--- config.mk ---
export PLATFORM = ihp-sg13g2
export DESIGN_NAME = mem_port_arbiter_flat
export DESIGN_NICKNAME = d
export VERILOG_FILES = /design/src/rtl/mem_port_arbiter_if.sv /design/src/rtl/mem_port_arbiter.sv /design/src/flat_wrapper.sv
export SDC_FILE = /design/constraint.sdc
export NUM_CORES = 1
export LEC_CHECK = 0
export BUFFER_PORTS_ARGS = -buffer_cell sg13g2_buf_1
export CAP_MARGIN = 15
export CELL_PAD_IN_SITES_DETAIL_PLACEMENT = 0
export CELL_PAD_IN_SITES_GLOBAL_PLACEMENT = 1
export CORE_UTILIZATION = 36
export DETAILED_ROUTE_END_ITERATION = 10
export MAX_ROUTING_LAYER = Metal4
export PLACE_DENSITY_LB_ADDON = 0.08
export SLEW_MARGIN = 20
export SYNTH_ARGS = -nofsm -noshare
export SYNTH_HDL_FRONTEND = slang
export SYNTH_SLANG_ARGS = --single-unit
--- constraint.sdc ---
create_clock -name clk -period 1.6 [get_ports clk]
set_clock_uncertainty 0.1 [all_clocks]
set_input_delay 0.24 -clock clk [delete_from_list [all_inputs] [get_ports clk]]
set_output_delay 0.24 -clock clk [all_outputs]
set_load 0.005 [all_outputs]
--- src/rtl/mem_port_arbiter_if.sv ---
// rtl/mem_port_arbiter_if.sv - requester and memory-side bus bundle for mem_port_arbiter
interface mem_port_arbiter_if #(
    parameter int AW = 32,
    parameter int DW = 32
);
    logic [2:0]      req_valid;
    logic [2:0]      req_write;
    logic [3*AW-1:0] req_addr;
    logic [3*DW-1:0] req_wdata;
    logic [2:0]      req_ready;
    logic [2:0]      rsp_valid;
    logic [DW-1:0]   rsp_rdata;
    logic            rsp_err;
    logic            mem_req;
    logic            mem_we;
    logic [AW-1:0]   mem_addr;
    logic [DW-1:0]   mem_wdata;
    logic            mem_ack;
    logic [DW-1:0]   mem_rdata;

    modport slave (
        input  req_valid, req_write, req_addr, req_wdata, mem_ack, mem_rdata,
        output req_ready, rsp_valid, rsp_rdata, rsp_err, mem_req, mem_we, mem_addr, mem_wdata
    );

    modport master (
        output req_valid, req_write, req_addr, req_wdata, mem_ack, mem_rdata,
        input  req_ready, rsp_valid, rsp_rdata, rsp_err, mem_req, mem_we, mem_addr, mem_wdata
    );
endinterface

--- src/rtl/mem_port_arbiter.sv ---
// rtl/mem_port_arbiter.sv - three-requester arbiter for the unified memory port with wait-state timeout
// MEM_ARB_ROUND_ROBIN_EN selects round-robin; otherwise fixed priority data > ifetch > debug.
module mem_port_arbiter #(
    parameter int AW      = 32,
    parameter int DW      = 32,
    parameter int TIMEOUT = 64
) (
    input  logic                clk,
    input  logic                rst_n,
    mem_port_arbiter_if.slave   bus
);
    localparam int CW = (TIMEOUT < 1) ? 1 : $clog2(TIMEOUT + 1);

    typedef enum logic [1:0] {IDLE, BUSY, RESP} state_t;

    state_t          state_q, state_d;
    logic [1:0]      owner_q, owner_d;
    logic [CW-1:0]   wait_cnt_q, wait_cnt_d;
    logic            mem_req_q, mem_req_d;
    logic            mem_we_q, mem_we_d;
    logic [AW-1:0]   mem_addr_q, mem_addr_d;
    logic [DW-1:0]   mem_wdata_q, mem_wdata_d;
    logic [DW-1:0]   rsp_rdata_q, rsp_rdata_d;
    logic            rsp_err_q, rsp_err_d;

    logic            win_any;
    logic [1:0]      win_idx;
    logic [AW-1:0]   addr_arr  [3];
    logic [DW-1:0]   wdata_arr [3];
    logic            timeout_hit;

    always_comb begin
        for (int i = 0; i < 3; i++) begin
            addr_arr[i]  = bus.req_addr[i*AW +: AW];
            wdata_arr[i] = bus.req_wdata[i*DW +: DW];
        end
    end

`ifdef MEM_ARB_ROUND_ROBIN_EN
    logic [1:0] last_grant_q, last_grant_d;
    logic [1:0] rr_base;
    logic [2:0] rr_sum;
    logic [1:0] rr_cand;

    // Scan from the farthest candidate back to the nearest so the nearest valid one wins.
    always_comb begin
        rr_base = (last_grant_q == 2'd2) ? 2'd0 : last_grant_q + 2'd1;
        rr_sum  = 3'd0;
        rr_cand = 2'd0;
        win_any = 1'b0;
        win_idx = 2'd0;
        for (int k = 2; k >= 0; k--) begin
            rr_sum  = {1'b0, rr_base} + 3'(k);
            rr_cand = (rr_sum >= 3'd3) ? 2'(rr_sum - 3'd3) : rr_sum[1:0];
            if (bus.req_valid[rr_cand]) begin
                win_any = 1'b1;
                win_idx = rr_cand;
            end
        end
    end
`else
    always_comb begin
        win_any = |bus.req_valid;
        if (bus.req_valid[1])      win_idx = 2'd1;
        else if (bus.req_valid[0]) win_idx = 2'd0;
        else                       win_idx = 2'd2;
    end
`endif

    assign timeout_hit = (TIMEOUT != 0) && (wait_cnt_q == CW'(TIMEOUT - 1));

    always_comb begin
        state_d     = state_q;
        owner_d     = owner_q;
        wait_cnt_d  = wait_cnt_q;
        mem_req_d   = mem_req_q;
        mem_we_d    = mem_we_q;
        mem_addr_d  = mem_addr_q;
        mem_wdata_d = mem_wdata_q;
        rsp_rdata_d = rsp_rdata_q;
        rsp_err_d   = rsp_err_q;
`ifdef MEM_ARB_ROUND_ROBIN_EN
        last_grant_d = last_grant_q;
`endif
        case (state_q)
            IDLE: begin
                if (win_any) begin
                    mem_we_d    = bus.req_write[win_idx];
                    mem_addr_d  = addr_arr[win_idx];
                    mem_wdata_d = wdata_arr[win_idx];
                    owner_d     = win_idx;
                    mem_req_d   = 1'b1;
                    wait_cnt_d  = '0;
                    state_d     = BUSY;
`ifdef MEM_ARB_ROUND_ROBIN_EN
                    last_grant_d = win_idx;
`endif
                end
            end
            BUSY: begin
                // A late ack in the timeout cycle still completes the access cleanly.
                if (bus.mem_ack) begin
                    rsp_rdata_d = bus.mem_rdata;
                    rsp_err_d   = 1'b0;
                    mem_req_d   = 1'b0;
                    state_d     = RESP;
                end else if (timeout_hit) begin
                    rsp_rdata_d = '0;
                    rsp_err_d   = 1'b1;
                    mem_req_d   = 1'b0;
                    state_d     = RESP;
                end else begin
                    wait_cnt_d = wait_cnt_q + 1'b1;
                end
            end
            RESP: begin
                rsp_rdata_d = '0;
                rsp_err_d   = 1'b0;
                state_d     = IDLE;
            end
            default: state_d = IDLE;
        endcase
    end

    always_ff @(posedge clk or negedge rst_n) begin
        if (!rst_n) begin
            state_q     <= IDLE;
            owner_q     <= 2'd0;
            wait_cnt_q  <= '0;
            mem_req_q   <= 1'b0;
            mem_we_q    <= 1'b0;
            mem_addr_q  <= '0;
            mem_wdata_q <= '0;
            rsp_rdata_q <= '0;
            rsp_err_q   <= 1'b0;
        end else begin
            state_q     <= state_d;
            owner_q     <= owner_d;
            wait_cnt_q  <= wait_cnt_d;
            mem_req_q   <= mem_req_d;
            mem_we_q    <= mem_we_d;
            mem_addr_q  <= mem_addr_d;
            mem_wdata_q <= mem_wdata_d;
            rsp_rdata_q <= rsp_rdata_d;
            rsp_err_q   <= rsp_err_d;
        end
    end

`ifdef MEM_ARB_ROUND_ROBIN_EN
    always_ff @(posedge clk or negedge rst_n) begin
        if (!rst_n) last_grant_q <= 2'd2;
        else        last_grant_q <= last_grant_d;
    end
`endif

    assign bus.req_ready = (state_q == IDLE && win_any) ? (3'b001 << win_idx) : 3'b000;
    assign bus.rsp_valid = (state_q == RESP) ? (3'b001 << owner_q) : 3'b000;
    assign bus.rsp_rdata = rsp_rdata_q;
    assign bus.rsp_err   = rsp_err_q;
    assign bus.mem_req   = mem_req_q;
    assign bus.mem_we    = mem_we_q;
    assign bus.mem_addr  = mem_addr_q;
    assign bus.mem_wdata = mem_wdata_q;
endmodule
--- src/flat_wrapper.sv ---
// flat-port wrapper written by rule: the top's interface ports become plain ports
module mem_port_arbiter_flat 
#(
    parameter int AW      = 32,
    parameter int DW      = 32,
    parameter int TIMEOUT = 64
)
  (clk, rst_n, bus_req_valid, bus_req_write, bus_req_addr, bus_req_wdata, bus_mem_ack, bus_mem_rdata, bus_req_ready, bus_rsp_valid, bus_rsp_rdata, bus_rsp_err, bus_mem_req, bus_mem_we, bus_mem_addr, bus_mem_wdata);
  mem_port_arbiter_if #(.AW(AW), .DW(DW)) bus_i ();
  input  logic clk;
  input  logic rst_n;
  input wire logic [$bits(bus_i.req_valid)-1:0] bus_req_valid;
  input wire logic [$bits(bus_i.req_write)-1:0] bus_req_write;
  input wire logic [$bits(bus_i.req_addr)-1:0] bus_req_addr;
  input wire logic [$bits(bus_i.req_wdata)-1:0] bus_req_wdata;
  input wire logic [$bits(bus_i.mem_ack)-1:0] bus_mem_ack;
  input wire logic [$bits(bus_i.mem_rdata)-1:0] bus_mem_rdata;
  output wire logic [$bits(bus_i.req_ready)-1:0] bus_req_ready;
  output wire logic [$bits(bus_i.rsp_valid)-1:0] bus_rsp_valid;
  output wire logic [$bits(bus_i.rsp_rdata)-1:0] bus_rsp_rdata;
  output wire logic [$bits(bus_i.rsp_err)-1:0] bus_rsp_err;
  output wire logic [$bits(bus_i.mem_req)-1:0] bus_mem_req;
  output wire logic [$bits(bus_i.mem_we)-1:0] bus_mem_we;
  output wire logic [$bits(bus_i.mem_addr)-1:0] bus_mem_addr;
  output wire logic [$bits(bus_i.mem_wdata)-1:0] bus_mem_wdata;
  assign bus_i.req_valid = bus_req_valid;
  assign bus_i.req_write = bus_req_write;
  assign bus_i.req_addr = bus_req_addr;
  assign bus_i.req_wdata = bus_req_wdata;
  assign bus_i.mem_ack = bus_mem_ack;
  assign bus_i.mem_rdata = bus_mem_rdata;
  assign bus_req_ready = bus_i.req_ready;
  assign bus_rsp_valid = bus_i.rsp_valid;
  assign bus_rsp_rdata = bus_i.rsp_rdata;
  assign bus_rsp_err = bus_i.rsp_err;
  assign bus_mem_req = bus_i.mem_req;
  assign bus_mem_we = bus_i.mem_we;
  assign bus_mem_addr = bus_i.mem_addr;
  assign bus_mem_wdata = bus_i.mem_wdata;
  mem_port_arbiter #(.AW(AW), .DW(DW), .TIMEOUT(TIMEOUT)) u_core (.clk(clk), .rst_n(rst_n), .bus(bus_i));
endmodule
--- ihp-sg13g2_excerpts/config.mk ---
# Excerpt of ihp-sg13g2/config.mk
# A value set with ?= is a default, which the design's own settings replace.
export DONT_USE_CELLS += \
sg13g2_lgcp_1 \
sg13g2_sighold \
sg13g2_slgcp_1 \
sg13g2_dfrbp_2
export IO_PLACER_V ?= Metal2
export IO_PLACER_H ?= Metal3
export CORE_MARGIN ?= 17.5
export PLACE_DENSITY ?= 0.65
export MIN_ROUTING_LAYER    ?= Metal2
export MAX_ROUTING_LAYER    ?= Metal5
--- ihp-sg13g2_excerpts/tech.lef ---
# Excerpt of ihp-sg13g2/lef/sg13g2_tech.lef
LAYER Metal2
  TYPE ROUTING ;
  DIRECTION VERTICAL ;
  PITCH 0.48 ;
  WIDTH 0.20 ;
END Metal2
LAYER Metal3
  TYPE ROUTING ;
  DIRECTION HORIZONTAL ;
  PITCH 0.42 ;
  WIDTH 0.20 ;
END Metal3
LAYER Metal4
  TYPE ROUTING ;
  DIRECTION VERTICAL ;
  PITCH 0.48 ;
  WIDTH 0.20 ;
END Metal4
LAYER Metal5
  TYPE ROUTING ;
  DIRECTION HORIZONTAL ;
  PITCH 0.42 ;
  WIDTH 0.20 ;
END Metal5
# Excerpt of ihp-sg13g2/lef/sg13g2_stdcell.lef
SITE CoreSite
  CLASS CORE ;
  SIZE 0.48 BY 3.78 ;
END CoreSite
--- ihp-sg13g2_excerpts/setRC.tcl ---
# Excerpt of ihp-sg13g2/setRC.tcl
# kohm/um and pF/um, for estimates until the routed wires are extracted.
set_layer_rc -layer Metal2 -resistance 2.53519E-03 -capacitance 1.69121E-04
set_layer_rc -layer Metal3 -resistance 1.54329E-03 -capacitance 1.82832E-04
set_layer_rc -layer Metal4 -resistance 6.31424E-04 -capacitance 1.66454E-04
set_layer_rc -layer Metal5 -resistance 6.84051E-04 -capacitance 8.57431E-05
set_wire_rc -signal -resistance 2.07259E-03 -capacitance 1.73072E-04
set_wire_rc -clock -resistance 2.48603E-03 -capacitance 1.44812E-04
--- ihp-sg13g2_excerpts/cells.lib ---
/* An excerpt, not the whole library; the values are those that the flow read. It holds, for a
   selection of cell families, the type with the most total area after synthesis (run 1). It also
   covers part of the worst setup path after layout (run 1). Delay tables are given for some arcs of
   that path, cut to the rows and columns near its slews and loads. Other cells, attributes and
   tables are omitted. */
/* ihp-sg13g2/lib/sg13g2_stdcell_typ_1p20V_25C.lib */
library (sg13g2_stdcell_typ_1p20V_25C) {
  delay_model : table_lookup;
  capacitive_load_unit (1,pf);
  leakage_power_unit : "1pW";
  time_unit : "1ns";
  voltage_unit : "1V";
  nom_temperature : 25;
  nom_voltage : 1.2;
  operating_conditions (sg13g2_stdcell_typ_1p20V_25C) {
    process : 1;
    temperature : 25;
    voltage : 1.2;
  }
  lu_table_template (TIMING_DELAY_7x7ds1) {
    variable_1 : input_net_transition;
    variable_2 : total_output_net_capacitance;
  }
  cell (sg13g2_and2_1) {
    area : 9.072;
    cell_leakage_power : 137.61;
    pin (X) {
      direction : "output";
      function : "(A*B)";
      max_capacitance : 0.3;
    }
    pin (A) {
      direction : "input";
      capacitance : 0.00254256;
    }
    pin (B) {
      direction : "input";
      capacitance : 0.00253612;
    }
  }
  cell (sg13g2_buf_1) {
    area : 7.2576;
    pin (X) {
      direction : "output";
      function : "A";
      max_capacitance : 0.3;
      timing () {
        related_pin : "A";
        timing_sense : positive_unate;
        timing_type : combinational;
        cell_rise (TIMING_DELAY_7x7ds1) {
          index_1 ("0.0966, 0.174, 0.3294");
          index_2 ("0.001, 0.0234");
          values ( \
            "0.0829743, 0.149228", \
            "0.103788, 0.170779", \
            "0.132908, 0.202704" \
          );
        }
      }
    }
    pin (A) {
      direction : "input";
      capacitance : 0.00226339;
    }
  }
  cell (sg13g2_dfrbpq_1) {
    area : 48.9888;
    cell_leakage_power : 510.516;
    pin (Q) {
      direction : "output";
      function : "IQ";
      max_capacitance : 0.3;
      timing () {
        related_pin : "CLK";
        timing_sense : non_unate;
        timing_type : rising_edge;
        cell_fall (TIMING_DELAY_7x7ds1) {
          index_1 ("0.0186, 0.0966, 0.174");
          index_2 ("0.001, 0.0234, 0.039, 0.0648");
          values ( \
            "0.154285, 0.209118, 0.243731, 0.300859", \
            "0.191894, 0.246853, 0.281603, 0.338701", \
            "0.217177, 0.272107, 0.306819, 0.363899" \
          );
        }
      }
    }
    pin (CLK) {
      direction : "input";
      capacitance : 0.00276968;
    }
    pin (D) {
      direction : "input";
      capacitance : 0.00141962;
    }
    pin (RESET_B) {
      direction : "input";
      capacitance : 0.00508666;
    }
    ff (IQ,IQN) {
      clear : "RESET_B'";
      clocked_on : "CLK";
      next_state : "D";
    }
  }
  cell (sg13g2_mux2_1) {
    area : 18.144;
    cell_leakage_power : 246.339;
    pin (X) {
      direction : "output";
      function : "(!S*A0)+(S*A1)";
      max_capacitance : 0.3;
    }
    pin (A0) {
      direction : "input";
      capacitance : 0.00278055;
    }
    pin (A1) {
      direction : "input";
      capacitance : 0.00288461;
    }
    pin (S) {
      direction : "input";
      capacitance : 0.00505031;
    }
  }
  cell (sg13g2_nand2_1) {
    area : 7.2576;
    pin (Y) {
      direction : "output";
      function : "!(A*B)";
      max_capacitance : 0.3;
      timing () {
        related_pin : "A";
        timing_sense : negative_unate;
        timing_type : combinational;
        cell_fall (TIMING_DELAY_7x7ds1) {
          index_1 ("0.0186, 0.0966, 0.174, 0.3294");
          index_2 ("0.001, 0.0234");
          values ( \
            "0.0301493, 0.124142", \
            "0.0529312, 0.165599", \
            "0.0657727, 0.201198", \
            "0.083334, 0.257155" \
          );
        }
      }
    }
    pin (A) {
      direction : "input";
      capacitance : 0.00288593;
    }
    pin (B) {
      direction : "input";
      capacitance : 0.00297812;
    }
  }
  cell (sg13g2_nor3_1) {
    area : 9.072;
    pin (Y) {
      direction : "output";
      function : "!(A+B+C)";
      max_capacitance : 0.3;
      timing () {
        related_pin : "C";
        timing_sense : negative_unate;
        timing_type : combinational;
        cell_rise (TIMING_DELAY_7x7ds1) {
          index_1 ("0.0186, 0.0966, 0.174");
          index_2 ("0.001, 0.0234");
          values ( \
            "0.05497, 0.255903", \
            "0.079928, 0.28532", \
            "0.0963977, 0.315647" \
          );
        }
      }
    }
    pin (A) {
      direction : "input";
      capacitance : 0.00301098;
    }
    pin (B) {
      direction : "input";
      capacitance : 0.00302226;
    }
    pin (C) {
      direction : "input";
      capacitance : 0.00289876;
    }
  }
  cell (sg13g2_o21ai_1) {
    area : 9.072;
    cell_leakage_power : 126.64;
    pin (Y) {
      direction : "output";
      function : "!((A1+A2)*B1)";
      max_capacitance : 0.3;
    }
    pin (A1) {
      direction : "input";
      capacitance : 0.00337155;
    }
    pin (A2) {
      direction : "input";
      capacitance : 0.0033406;
    }
    pin (B1) {
      direction : "input";
      capacitance : 0.00320963;
    }
  }
}
-- Word level (Yosys, flattened, before mapping)
Cells that the tools add are included.
- flip-flop bits (word level): 110
- input bits: 233
- output and inout bits: 105
- word-level logic and storage cells: 62
- add/sub/neg operators: 1
- magnitude comparators: 2
- eq/ne operators: 7
- shifts and indexed selects: 2
- muxes and demuxes: 30
- bitwise gates (word level): 1
- reduce and logical (&&, ||, !) cells: 10
- operators by type and width (cell ; number):
    32-bit two-way mux ; 6
    32-bit binary-select mux with 2-bit select ; 2
    32-bit case mux with 2 select lines ; 1
    7-bit two-way mux ; 3
    7-bit case mux with 2 select lines ; 1
    2-bit two-way mux ; 5
    7-bit by 1-bit adder with 7-bit output (second input constant) ; 1
    7-bit by 6-bit equality test with 1-bit output (second input constant) ; 1
    1-bit two-way mux ; 6
    3-bit two-way mux ; 2
    2-bit AND reduction ; 3
    1-bit by 2-bit << shifter with 3-bit output (first input constant) ; 2
    2-bit inequality test (second input constant) ; 2
    1-bit case mux with 2 select lines ; 2
    2-bit case mux with 2 select lines ; 1
    4-bit AND reduction ; 1
    2-bit nonzero test ; 2
    3-bit >= comparator (second input constant) ; 1
    2-bit by 3-bit < comparator with 1-bit output (second input constant) ; 1
    3-bit by 2-bit inequality test with 1-bit output (second input constant) ; 1
    2-bit inverter with 3-bit output ; 1
    3-bit AND reduction ; 1
    3-bit OR reduction ; 1
    1-bit binary-select mux with 2-bit select ; 1
    other kinds (5) ; 5

-- Depth between registers and ports, before layout
Gate-level depths: netlist (run 1).
- depth after elaboration: 6
- mapped depth: 7
- gate-level depth less buffers: 4

-- Least setup slack after synthesis (run 1)
OpenSTA, ideal clock, no wires.
- path kind: in2reg
- from: input port bus_req_valid[1]
- to: register u_core.mem_addr_q[0], in the netlist u_core.bus.mem_addr[0]
- setup time: 0.118 ns
- arrival time: 0.940 ns
- data required time: 1.382 ns
- setup slack: 0.442 ns
- stages on the path: 7
- path buffers: 4
- path through: buf_4 > or3_1 > and2_1 > buf_2 > buf_8 > buf_8 > mux2_1
- cells in the longest elaborated chain, start to end: 5
- ends and longest elaborated chain (item ; RTL line ; text):
    start: declaration ; flat_wrapper.sv:12 ; input wire logic [$bits(bus_i.req_valid)-1:0] bus_req_valid;
    2-bit two-way mux ; mem_port_arbiter.sv:64 ; if (bus.req_valid[1]) win_idx = 2'd1;
    2-bit inverter with 3-bit output (implied by the code) ; mem_port_arbiter.sv:89 ; mem_addr_d = addr_arr[win_idx];
    32-bit binary-select mux with 2-bit select ; mem_port_arbiter.sv:89 ;
    32-bit two-way mux (implied by the code) (2 in a row) ; mem_port_arbiter.sv:89 ;
    end signal: assignment ; mem_port_arbiter.sv:142 ; mem_addr_q <= mem_addr_d;
    end: declaration ; mem_port_arbiter.sv:21 ; logic [AW-1:0] mem_addr_q, mem_addr_d;
Parallel ways exist; a longest one is shown, timed or not. The select of a mux whose other input is x is not followed.
A chain may end at the register's enable or synchronous reset.

-- Worst setup path in the final report (run 1)
- from: register u_core.state_q[1]
- to: output port bus_req_ready[2]
- cells in the longest elaborated chain, start to end: 3
- ends and longest elaborated chain (item ; RTL line ; text):
    start: declaration ; mem_port_arbiter.sv:16 ; state_t state_q, state_d;
    start signal: assignment ; mem_port_arbiter.sv:137 ; state_q <= state_d;
    2-bit logical NOT ; mem_port_arbiter.sv:156 ; assign bus.req_ready = (state_q == IDLE && win_any) ? (3'b001 << win_idx) : 3'b000;
    1-bit logical AND ; mem_port_arbiter.sv:156 ;
    3-bit two-way mux ; mem_port_arbiter.sv:156 ;
    end: declaration ; flat_wrapper.sv:18 ; output wire logic [$bits(bus_i.req_ready)-1:0] bus_req_ready;
No other way between the ends.

-- Use of the excerpt's cells after synthesis (run 1)
- cells by type (cell type ; number ; area (sq um)):
    dfrbpq_1 ; 110 ; 5388.8
    mux2_1 ; 65 ; 1179.4
    and2_1 ; 103 ; 934.4
    o21ai_1 ; 73 ; 662.3
    nand2_1 ; 68 ; 493.5
    buf_1 ; 17 ; 123.4
    nor3_1 ; 3 ; 27.2
    types not in the excerpt (22) ; 181 ; 1941.3
    total ; 620 ; 10750.2

-- Slew, load and delay along the final worst setup path (run 1)
Extracted parasitics: loads include the wires, and delays are computed at the effective capacitance, not at the whole load.
- path kind: reg2out
- launch clock arrival: 0.2936 ns
- arcs (cell type ; timing arc ; transitions ; wire delay to the input (ns) ; input transition (ns) ; fanout ; load capacitance (pF) ; cell delay (ns) ; output arrival (ns)):
    dfrbpq_1 ; CLK to Q ; rise to fall ; 0.0000 ; 0.0290 ; 8 ; 0.0356 ; 0.2409 ; 0.5345
    nor2_2 ; B to Y ; fall to rise ; 0.0002 ; 0.1143 ; 4 ; 0.0209 ; 0.1298 ; 0.6645
    nand2_1 ; A to Y ; rise to fall ; 0.0003 ; 0.1142 ; 4 ; 0.0190 ; 0.1504 ; 0.8152
    nor3_1 ; C to Y ; fall to rise ; 0.0003 ; 0.1316 ; 2 ; 0.0090 ; 0.1628 ; 0.9783
    buf_1 ; A to X ; rise to rise ; 0.0001 ; 0.1627 ; 1 ; 0.0138 ; 0.1389 ; 1.1173
- arrival time: 1.1176 ns
- data required time: 1.2600 ns
- setup slack: 0.1424 ns

==> results.json, run 1 <==
{
  "post-dp-hpwl_mm": 25.3,
  "startpoint": "u_core.state_q[1]$_DFFE_PN0P_",
  "max_freq_ghz": 0.686,
  "grt_usage": 0.124,
  "vias": 5461,
  "drtIter0Drc": 209,
  "multi_input_area_sq_um": 4690,
  "viasPerCell": 5.38,
  "dieArea_sq_um": 43200,
  "grt_antenna_before_repair": 0,
  "endpoint": "bus_req_ready[2]",
  "post-cts-setup-buffer-count": 0,
  "nets": 1249,
  "violations": "fanout limit",
  "cap_viol_max_count": 0,
  "critPathArrivalTime_ns": 1.12,
  "clockBufferDepth": 2,
  "status": "finished with violations",
  "areaGrowthSynthToFinish_pct": 31.5,
  "grt_setup_unrepaired": "false",
  "drive_gt1_frac": 0.0433,
  "relSlewSlack": 0.908,
  "drc_errors": 0,
  "grt_pass1_vias": 6146,
  "synth_area_leaders": "dfrbpq_1, mux2_1, and2_1, o21ai_1, a21oi_1",
  "antenna_cells": 0,
  "cts_resized": 0,
  "fin_crit_sh": 0.911,
  "drv_fanout": 1,
  "dr.pass1.iters": 4,
  "setup_viol": 0,
  "routabilityCongestion": 0.780,
  "slew_viol_final": 0,
  "crit_path_end_kind": "primary output",
  "core-area_sq_um": 29300,
  "timing.rr.start": "u_core.state_q[1]$_DFFE_PN0P_",
  "metal2_length_mm": 14.8,
  "synth_cell_types": 29,
  "top_level_ports": 338,
  "ant_nets": 0,
  "hold_class": "input pin to flop",
  "irDropWorstVdd_v": 0.00752,
  "finalHoldViolations": 0,
  "clk_pin_slew_ns": 0.03,
  "r2r_cells": 5,
  "timing.rr.end": "u_core.bus.rsp_rdata[20]$_DFFE_PN0P_",
  "finalWirelength_mm": 29.2,
  "tap_cells": 0,
  "syn_inst": 620,
  "netlist_area_sq_um": 10800,
  "row_count": 45,
  "crit_fanout": 8,
  "wire_per_inst_um": 28.8,
  "cts-root-buf": "buf_8",
  "fin_util": 0.482,
  "synth_most_common_cell": "dfrbpq_1",
  "port_buffers": 337,
  "cts_tree": "done",
  "metal3WireLength_mm": 14.1,
  "cts.sinks": 110,
  "power_density_nw_per_um2": 781,
  "dr_wl_metal4_um": 390,
  "clk_latency_ns": 0.30,
  "final-seq-area_sq_um": 5390,
  "yosysTopAreaCell": "dfrbpq_1",
  "ys.flop_type": "dfrbpq_1",
  "worst_pin_slew_ns": 0.231,
  "fill_cells": 1777,
  "cp.required_ns": 1.26,
  "start_util": 0.367,
  "layout_min_cycle_time_ns": 1.46,
  "synth_warnings": 1,
  "synth_top_area_frac": 0.501,
  "synth.yosys.seq_area_share": 0.501,
  "grt_max_degree": 17,
  "grt_pass1_wl_mm": 43.5,
  "h-tree-depth": 4,
  "path_class": "flop to primary output",
  "critPathLaunchType": "flop",
  "p_leak_nw": 1020,
  "yosys-top-cells-count": "dfrbpq_1, and2_1, o21ai_1",
  "fin_setup_tns_ns": 0,
  "die_y_um": 208,
  "synth_nets": 853,
  "cts_buffers": 17,
  "dp.cells": 997,
  "holdBufCountCts": 0,
  "total_power_mw": 11.0,
  "synth_area_per_cell_sq_um": 17.3,
  "ys_seq_elements": 110,
  "grt-ovfl-total": 0,
  "finalNonFillerCells": 1016,
  "die_x_um": 208,
  "reg2reg_slack_ns": 0.31
}
-- worst min path at each step --
stage,from,slack (ns),depth (start not counted),endpoint
2_1_floorplan,u_core.wait_cnt_q[6]$_DFFE_PN0P_,0.14,2,u_core.wait_cnt_q[6]$_DFFE_PN0P_
3_3_place_gp,u_core.wait_cnt_q[6]$_DFFE_PN0P_,0.16,2,u_core.wait_cnt_q[6]$_DFFE_PN0P_
3_5_place_dp,u_core.wait_cnt_q[6]$_DFFE_PN0P_,0.16,2,u_core.wait_cnt_q[6]$_DFFE_PN0P_
4_1_cts,bus_mem_rdata[7],0.02,3,u_core.bus.rsp_rdata[7]$_DFFE_PN0P_
5_1_grt,bus_mem_rdata[7],0.004,3,u_core.bus.rsp_rdata[7]$_DFFE_PN0P_
6_report,bus_mem_rdata[28],0.05,3,u_core.bus.rsp_rdata[28]$_DFFE_PN0P_
-- flip-flops by register name, indices dropped and copies added, names as in the netlist --
name,flops
u_core.bus.rsp_rdata,32
u_core.state_q,2
u_core.bus.mem_addr,32
u_core.bus.mem_req,1
u_core.owner_q,2
u_core.bus.mem_wdata,32
u_core.bus.rsp_err,1
u_core.bus.mem_we,1
u_core.wait_cnt_q,7
-- layout make-up --
class	instances	area share
flip-flops and latches	110	0.381
clock buffers	17	0.0530
inverters	14	0.00539
repair buffers	427	0.228
multi-input cells	446	0.332
clock inverters	2	0.000770
-- metrics by stage --
| step | hold slack [ns] | cell area [sq um] | setup WS [ns] |
|---|---|---|---|
| finish | 0.0512 | 14100 | 0.142 |
| global route | 0.00382 | 14100 | 0.0246 |
| CTS | 0.0227 | 14100 | 0.0207 |
| detailed placement | 0.160 | 13400 | 0.149 |
| global placement | 0.155 | 13400 | 0.186 |
| floorplan | 0.143 | 10800 | 0.442 |
-- routing by layer --
layer	share of wire	GRT usage
Metal3	0.48	0.154
Metal4	0.013	0.000617
Metal5	0	-
Metal2	0.51	0.208
-- cells in the final DEF, fill, tap and decap left out, types with 2 or more instances in the layout --
| cell type | n |
|---|---|
| buf_8 | 5 |
| a22oi_1 | 3 |
| buf_1 | 406 |
| nand2_1 | 68 |
| a21o_1 | 35 |
| buf_4 | 4 |
| mux2_1 | 65 |
| nand4_1 | 3 |
| a21oi_1 | 70 |
| nor3_1 | 3 |
| dfrbpq_1 | 110 |
| o21ai_1 | 73 |
| nor2_1 | 2 |
| inv_1 | 16 |
| nand3b_1 | 3 |
| nor2_2 | 3 |
| and2_1 | 103 |
| buf_16 | 16 |
| nor4_1 | 3 |
| nand3_1 | 3 |
| buf_2 | 13 |
-- logic make-up (layout without fill, tap and decap cells) --
group                  count (synthesis)  count (layout)  share of synthesized area
multiplexers                          65              65                      0.110
AND/OR/NAND/NOR                      198             198                      0.159
flip-flops                           110             110                      0.501
buffers and inverters                 64             460                     0.0626
AO/OA/AOI/OAI                        183             183                      0.168
-- worst max-delay path, stage by stage (launching register included) --
cell and delay, ns:
dfrbpq_1 0.24, nor2_2 0.13, nand2_1 0.15, nor3_1 0.16
buf_1 0.14
-- power by group --
part,switching (mW),internal [mW]
clock network,0.764,1.50
registers,0.434,5.45
logic,1.31,1.58
Power figures use the tool's default switching activity.
==> inputs of run 2 (changes only) <==
--- a/config.mk
+++ b/config.mk
@@ -7,9 +7,9 @@
 export LEC_CHECK = 0
 export BUFFER_PORTS_ARGS = -buffer_cell sg13g2_buf_1
 export CAP_MARGIN = 15
-export CELL_PAD_IN_SITES_DETAIL_PLACEMENT = 0
-export CELL_PAD_IN_SITES_GLOBAL_PLACEMENT = 1
-export CORE_UTILIZATION = 36
+export CELL_PAD_IN_SITES_DETAIL_PLACEMENT = 1
+export CELL_PAD_IN_SITES_GLOBAL_PLACEMENT = 2
+export CORE_UTILIZATION = 29
 export DETAILED_ROUTE_END_ITERATION = 10
 export MAX_ROUTING_LAYER = Metal4
 export PLACE_DENSITY_LB_ADDON = 0.08
==> results.json, run 2 (synthesis results as in run 1) <==
{
  "cts-root-buf": "buf_8",
  "start_util": 0.296,
  "wire_per_inst_um": 32.9,
  "antenna_cells": 0,
  "port_buffers": 337,
  "grt_pass1_wl_mm": 49.9,
  "dr_wl_metal4_um": 211,
  "viasPerCell": 5.49,
  "placed_cell_area_sq_um": 13500,
  "dr.pass1.iters": 4,
  "drtIter0Drc": 220,
  "hold_start": "bus_mem_rdata[14]",
  "clockBufferDepth": 2,
  "critPathArrivalTime_ns": 1.13,
  "h-tree-depth": 4,
  "crit_fanout": 8,
  "ant_nets": 0,
  "routabilityCongestion": 0.779,
  "metal2_length_mm": 15.9,
  "r2r_cells": 6,
  "crit_slowest_cell": "dfrbpq_1",
  "grt_max_degree": 17,
  "p_leak_nw": 1360,
  "mostFrequentLayoutCell": "buf_1",
  "holdPathEnd": "u_core.bus.rsp_rdata[14]$_DFFE_PN0P_",
  "slowest_delay_ns": 0.23,
  "final_area_sq_um": 14200,
  "cp.required_ns": 1.26,
  "areaGrowthSynthToFinish_pct": 32.5,
  "grt-ovfl-total": 0,
  "fin_ws_ns": 0.126,
  "top_level_ports": 338,
  "grt_antenna_before_repair": 0,
  "drive_gt1_frac": 0.0536,
  "critical_path.cell_chain": "nor2_1, nand2_2, nor3_1, buf_1",
  "cts_buffers": 17,
  "fin_crit_sh": 0.921,
  "die_y_um": 228,
  "dieArea_sq_um": 51800,
  "clk_latency_ns": 0.30,
  "row_count": 50,
  "timing.rr.start": "u_core.wait_cnt_q[0]$_DFFE_PN0P_",
  "hold_depth": 3,
  "grt_usage": 0.120,
  "worst_pin_slew_ns": 0.274,
  "post-dp-hpwl_mm": 29.2,
  "drc_errors": 0,
  "metal3WireLength_mm": 17.7,
  "cts_tree": "done",
  "fin_setup_tns_ns": 0,
  "final_cell_mix": "buf_1, dfrbpq_1, and2_1, o21ai_1, a21oi_1",
  "hold_class": "input pin to flop",
  "die_x_um": 228,
  "violations": "fanout limit",
  "timing.critical_path.max_delay_family": "simple AND/OR/NAND/NOR gates",
  "finalWirelength_mm": 33.8,
  "grt_pass1_vias": 6640,
  "crit_buf_inv": 1,
  "fill_cells": 2630,
  "reg2reg_slack_ns": 0.24,
  "cap_viol_max_count": 0,
  "timing.rr.end": "u_core.bus.rsp_rdata[24]$_DFFE_PN0P_",
  "tap_cells": 0,
  "nets": 1259,
  "post-place-ws_ns": 0.0709,
  "layout_min_cycle_time_ns": 1.47,
  "core-area_sq_um": 36300,
  "crit_path_end_kind": "primary output",
  "status": "finished with violations",
  "setup_viol": 0,
  "grt_setup_unrepaired": "false",
  "holdBufCountCts": 0,
  "total_power_mw": 11.2,
  "fin_util": 0.393,
  "relSlewSlack": 0.891,
  "finalHoldViolations": 0,
  "critPathLaunchType": "flop",
  "clk_pin_slew_ns": 0.03,
  "drv_fanout": 1,
  "irDropWorstVdd_v": 0.0101,
  "path_class": "flop to primary output",
  "cts.sinks": 110,
  "power_density_nw_per_um2": 783,
  "slew_viol_final": 0,
  "vias": 5631,
  "max_freq_ghz": 0.678
}
## run 2: timing repair
item / CTS / global route
endpoints found under the hold margin: 0 / 0
resized for setup: 0 / 1
setup buffers: 0 / 0
endpoints found under the setup margin: 0 / 1
## run 2: power by group
part	switching, mW	internal, mW
registers	0.431	5.45
logic	1.37	1.61
clock network	0.784	1.50
total	2.59	8.57
## run 2: final cells by class
class	count	area, sq um	area share
multi-input combinational	446	4690	0.329
inverter	14	76.2	0.00535
clock buffer	17	749	0.0526
sequential	110	5390	0.378
timing repair buffer	437	3330	0.234
clock inverter	2	10.9	0.000764
## run 2: layer usage
layer,vias to the layer above,track usage,share of wire
Metal1,3006,-,-
Metal2,2596,0.186,0.47
Metal3,29,0.162,0.52
Metal4,0,0.000592,0.0062
Metal5,-,-,0
## run 2: through the flow
stage,cells,hold slack [ns]
after detailed placement,1007,0.160
after floorplan,620,0.143
after CTS,1026,0.0330
after global placement,1005,0.156
final,1026,0.0647
after global routing,1026,0.0285
## run 2: worst register-to-register path, stage by stage, from the launching register on
cell and delay, ns:
dfrbpq_1 0.23, nand4_1 0.17, o21ai_1 0.17, a21oi_2 0.16, buf_8 0.12, buf_1 0.14
a21o_1 0.15
## run 2: how the worst max path moves through the flow
stage	startpoint	endpoint	slack, ns	depth (start not counted)
after detailed placement	bus_req_valid[0]	u_core.bus.mem_wdata[10]$_DFFE_PN0P_	0.07	9
after global routing	u_core.state_q[1]$_DFFE_PN0P_	bus_req_ready[2]	0.01	4
after floorplan	bus_req_valid[1]	u_core.bus.mem_addr[0]$_DFFE_PN0P_	0.44	7
final	u_core.state_q[1]$_DFFE_PN0P_	bus_req_ready[2]	0.13	4
after global placement	bus_req_valid[0]	u_core.bus.mem_addr[28]$_DFFE_PN0P_	0.19	8
after CTS	u_core.state_q[1]$_DFFE_PN0P_	bus_req_ready[2]	0.03	4
==> inputs of run 3 (changes only) <==
--- a/config.mk
+++ b/config.mk
@@ -5,12 +5,12 @@
 export SDC_FILE = /design/constraint.sdc
 export NUM_CORES = 1
 export LEC_CHECK = 0
-export BUFFER_PORTS_ARGS = -buffer_cell sg13g2_buf_1
 export CAP_MARGIN = 15
 export CELL_PAD_IN_SITES_DETAIL_PLACEMENT = 1
 export CELL_PAD_IN_SITES_GLOBAL_PLACEMENT = 2
-export CORE_UTILIZATION = 29
+export CORE_UTILIZATION = 38
 export DETAILED_ROUTE_END_ITERATION = 10
+export DONT_BUFFER_PORTS = 1
 export MAX_ROUTING_LAYER = Metal4
 export PLACE_DENSITY_LB_ADDON = 0.08
 export SLEW_MARGIN = 20
==> results.json, run 3 (synthesis results as in run 1) <==
{
  "finalHoldViolations": 91,
  "dp.cells": 605,
  "die_x_um": 203,
  "cap_viol_max_count": 0,
  "critPathArrivalTime_ns": 1.10,
  "h-tree-depth": 4,
  "grt_max_degree": 135,
  "fin_crit_sh": 0.900,
  "clk_pin_slew_ns": 0.03,
  "nets": 893,
  "cts_tree": "done",
  "grt_pass1_vias": 4970,
  "cts.sinks": 110,
  "total_power_mw": 10.5,
  "cp.required_ns": 1.26,
  "drc_errors": 0,
  "clk_latency_ns": 0.30,
  "max_freq_ghz": 0.694,
  "irDropWorstVdd_v": 0.00631,
  "crit_path_end_kind": "primary output",
  "grt_usage": 0.125,
  "fill_cells": 1817,
  "cts_buffers": 17,
  "areaGrowthSynthToFinish_pct": 10.7,
  "grt_setup_unrepaired": "false",
  "vias": 4438,
  "clockBufferDepth": 2,
  "hold_class": "input pin to async pin",
  "row_count": 44,
  "wire_per_inst_um": 42.9,
  "p_leak_nw": 1030,
  "violations": "hold timing, fanout limit",
  "startpoint": "u_core.state_q[1]$_DFFE_PN0P_",
  "worst_pin_slew_ns": 0.264,
  "finalWirelength_mm": 28.3,
  "dr.pass1.iters": 4,
  "relSlewSlack": 0.895,
  "grt_pass1_wl_mm": 40.9,
  "path_class": "flop to primary output",
  "setup_viol": 0,
  "tap_cells": 0,
  "die_y_um": 203,
  "port_buffers": 0,
  "antenna_cells": 0,
  "core-area_sq_um": 27900,
  "power_density_nw_per_um2": 885,
  "ant_nets": 0,
  "routabilityCongestion": 0.821,
  "status": "finished with violations",
  "final_cell_mix": "dfrbpq_1, and2_1, o21ai_1, a21oi_1, nand2_1",
  "cts-root-buf": "buf_8",
  "crit_fanout": 8,
  "finalNonFillerCells": 660,
  "layout_min_cycle_time_ns": 1.44,
  "grt_antenna_before_repair": 0,
  "slew_viol_final": 0,
  "fin_setup_tns_ns": 0,
  "drtIter0Drc": 203,
  "dieArea_sq_um": 41300,
  "drv_fanout": 1,
  "viasPerCell": 6.72,
  "critPathLaunchType": "flop",
  "post-dp-hpwl_mm": 22.1,
  "timing.rr.start": "u_core.state_q[1]$_DFFE_PN0P_",
  "start_util": 0.386,
  "drive_gt1_frac": 0.0530,
  "top_level_ports": 338,
  "whs_ns": -0.0301,
  "mostFrequentLayoutCell": "dfrbpq_1",
  "grt-ovfl-total": 0
}
## run 3: routing by layer
metal	track usage	up-vias	wire (um)
Metal1	-	2276	-
Metal2	0.209	2137	14100
Metal3	0.157	25	14000
Metal4	0	0	129
Metal5	-	-	0
## run 3: report_power, final
group / switching [mW] / internal (mW)
clock network: 0.778 / 1.50
registers: 0.741 / 5.46
logic: 0.776 / 1.27
## run 3: cell type report
| type | instances | area (sq um) | share of cell area |
|---|---|---|---|
| sequential | 110 | 5390 | 0.453 |
| multi-input combinational | 446 | 4690 | 0.394 |
| timing repair buffer | 71 | 989 | 0.0831 |
| clock buffer | 17 | 749 | 0.0630 |
| inverter | 14 | 76.2 | 0.00640 |
| clock inverter | 2 | 10.9 | 0.000915 |
## run 3: stage by stage
stage	util	setup WS [ns]	cell area, sq um
floorplan	-	0.442	10800
global placement	0.379	0.183	10600
detailed placement	0.379	0.124	10600
CTS	0.427	0.0993	11900
global route	0.427	0.00189	11900
finish	0.427	0.160	11900
## run 3: worst paths after layout
kind                                                        end  slack (ns)  cells past startpoint
max                                            bus_req_ready[2]        0.16                      4
min                        u_core.bus.mem_wdata[16]$_DFFE_PN0P_       -0.03                      0
max reg2reg                u_core.bus.mem_wdata[29]$_DFFE_PN0P_        0.22                      5
min reg2reg                    u_core.wait_cnt_q[6]$_DFFE_PN0P_        0.17                      2
max in group asynchronous  u_core.bus.mem_wdata[18]$_DFFE_PN0P_        0.86                      1
min in group clk                  u_core.owner_q[1]$_DFFE_PN0P_        0.03                      2
## run 3: what timing repair did
item / in CTS / in global routing
setup buffers: 0 / 0
setup endpoints to repair: 0 / 0
hold buffers: 35 / 1
hold endpoints to repair: 37 / 7
resized for setup: 0 / 0
## run 3: worst max-delay path: stages (launching register included)
cell      delay (ns)
dfrbpq_1        0.24
nor2_1          0.13
buf_1           0.12
nand2_1         0.13
nor3_1          0.19
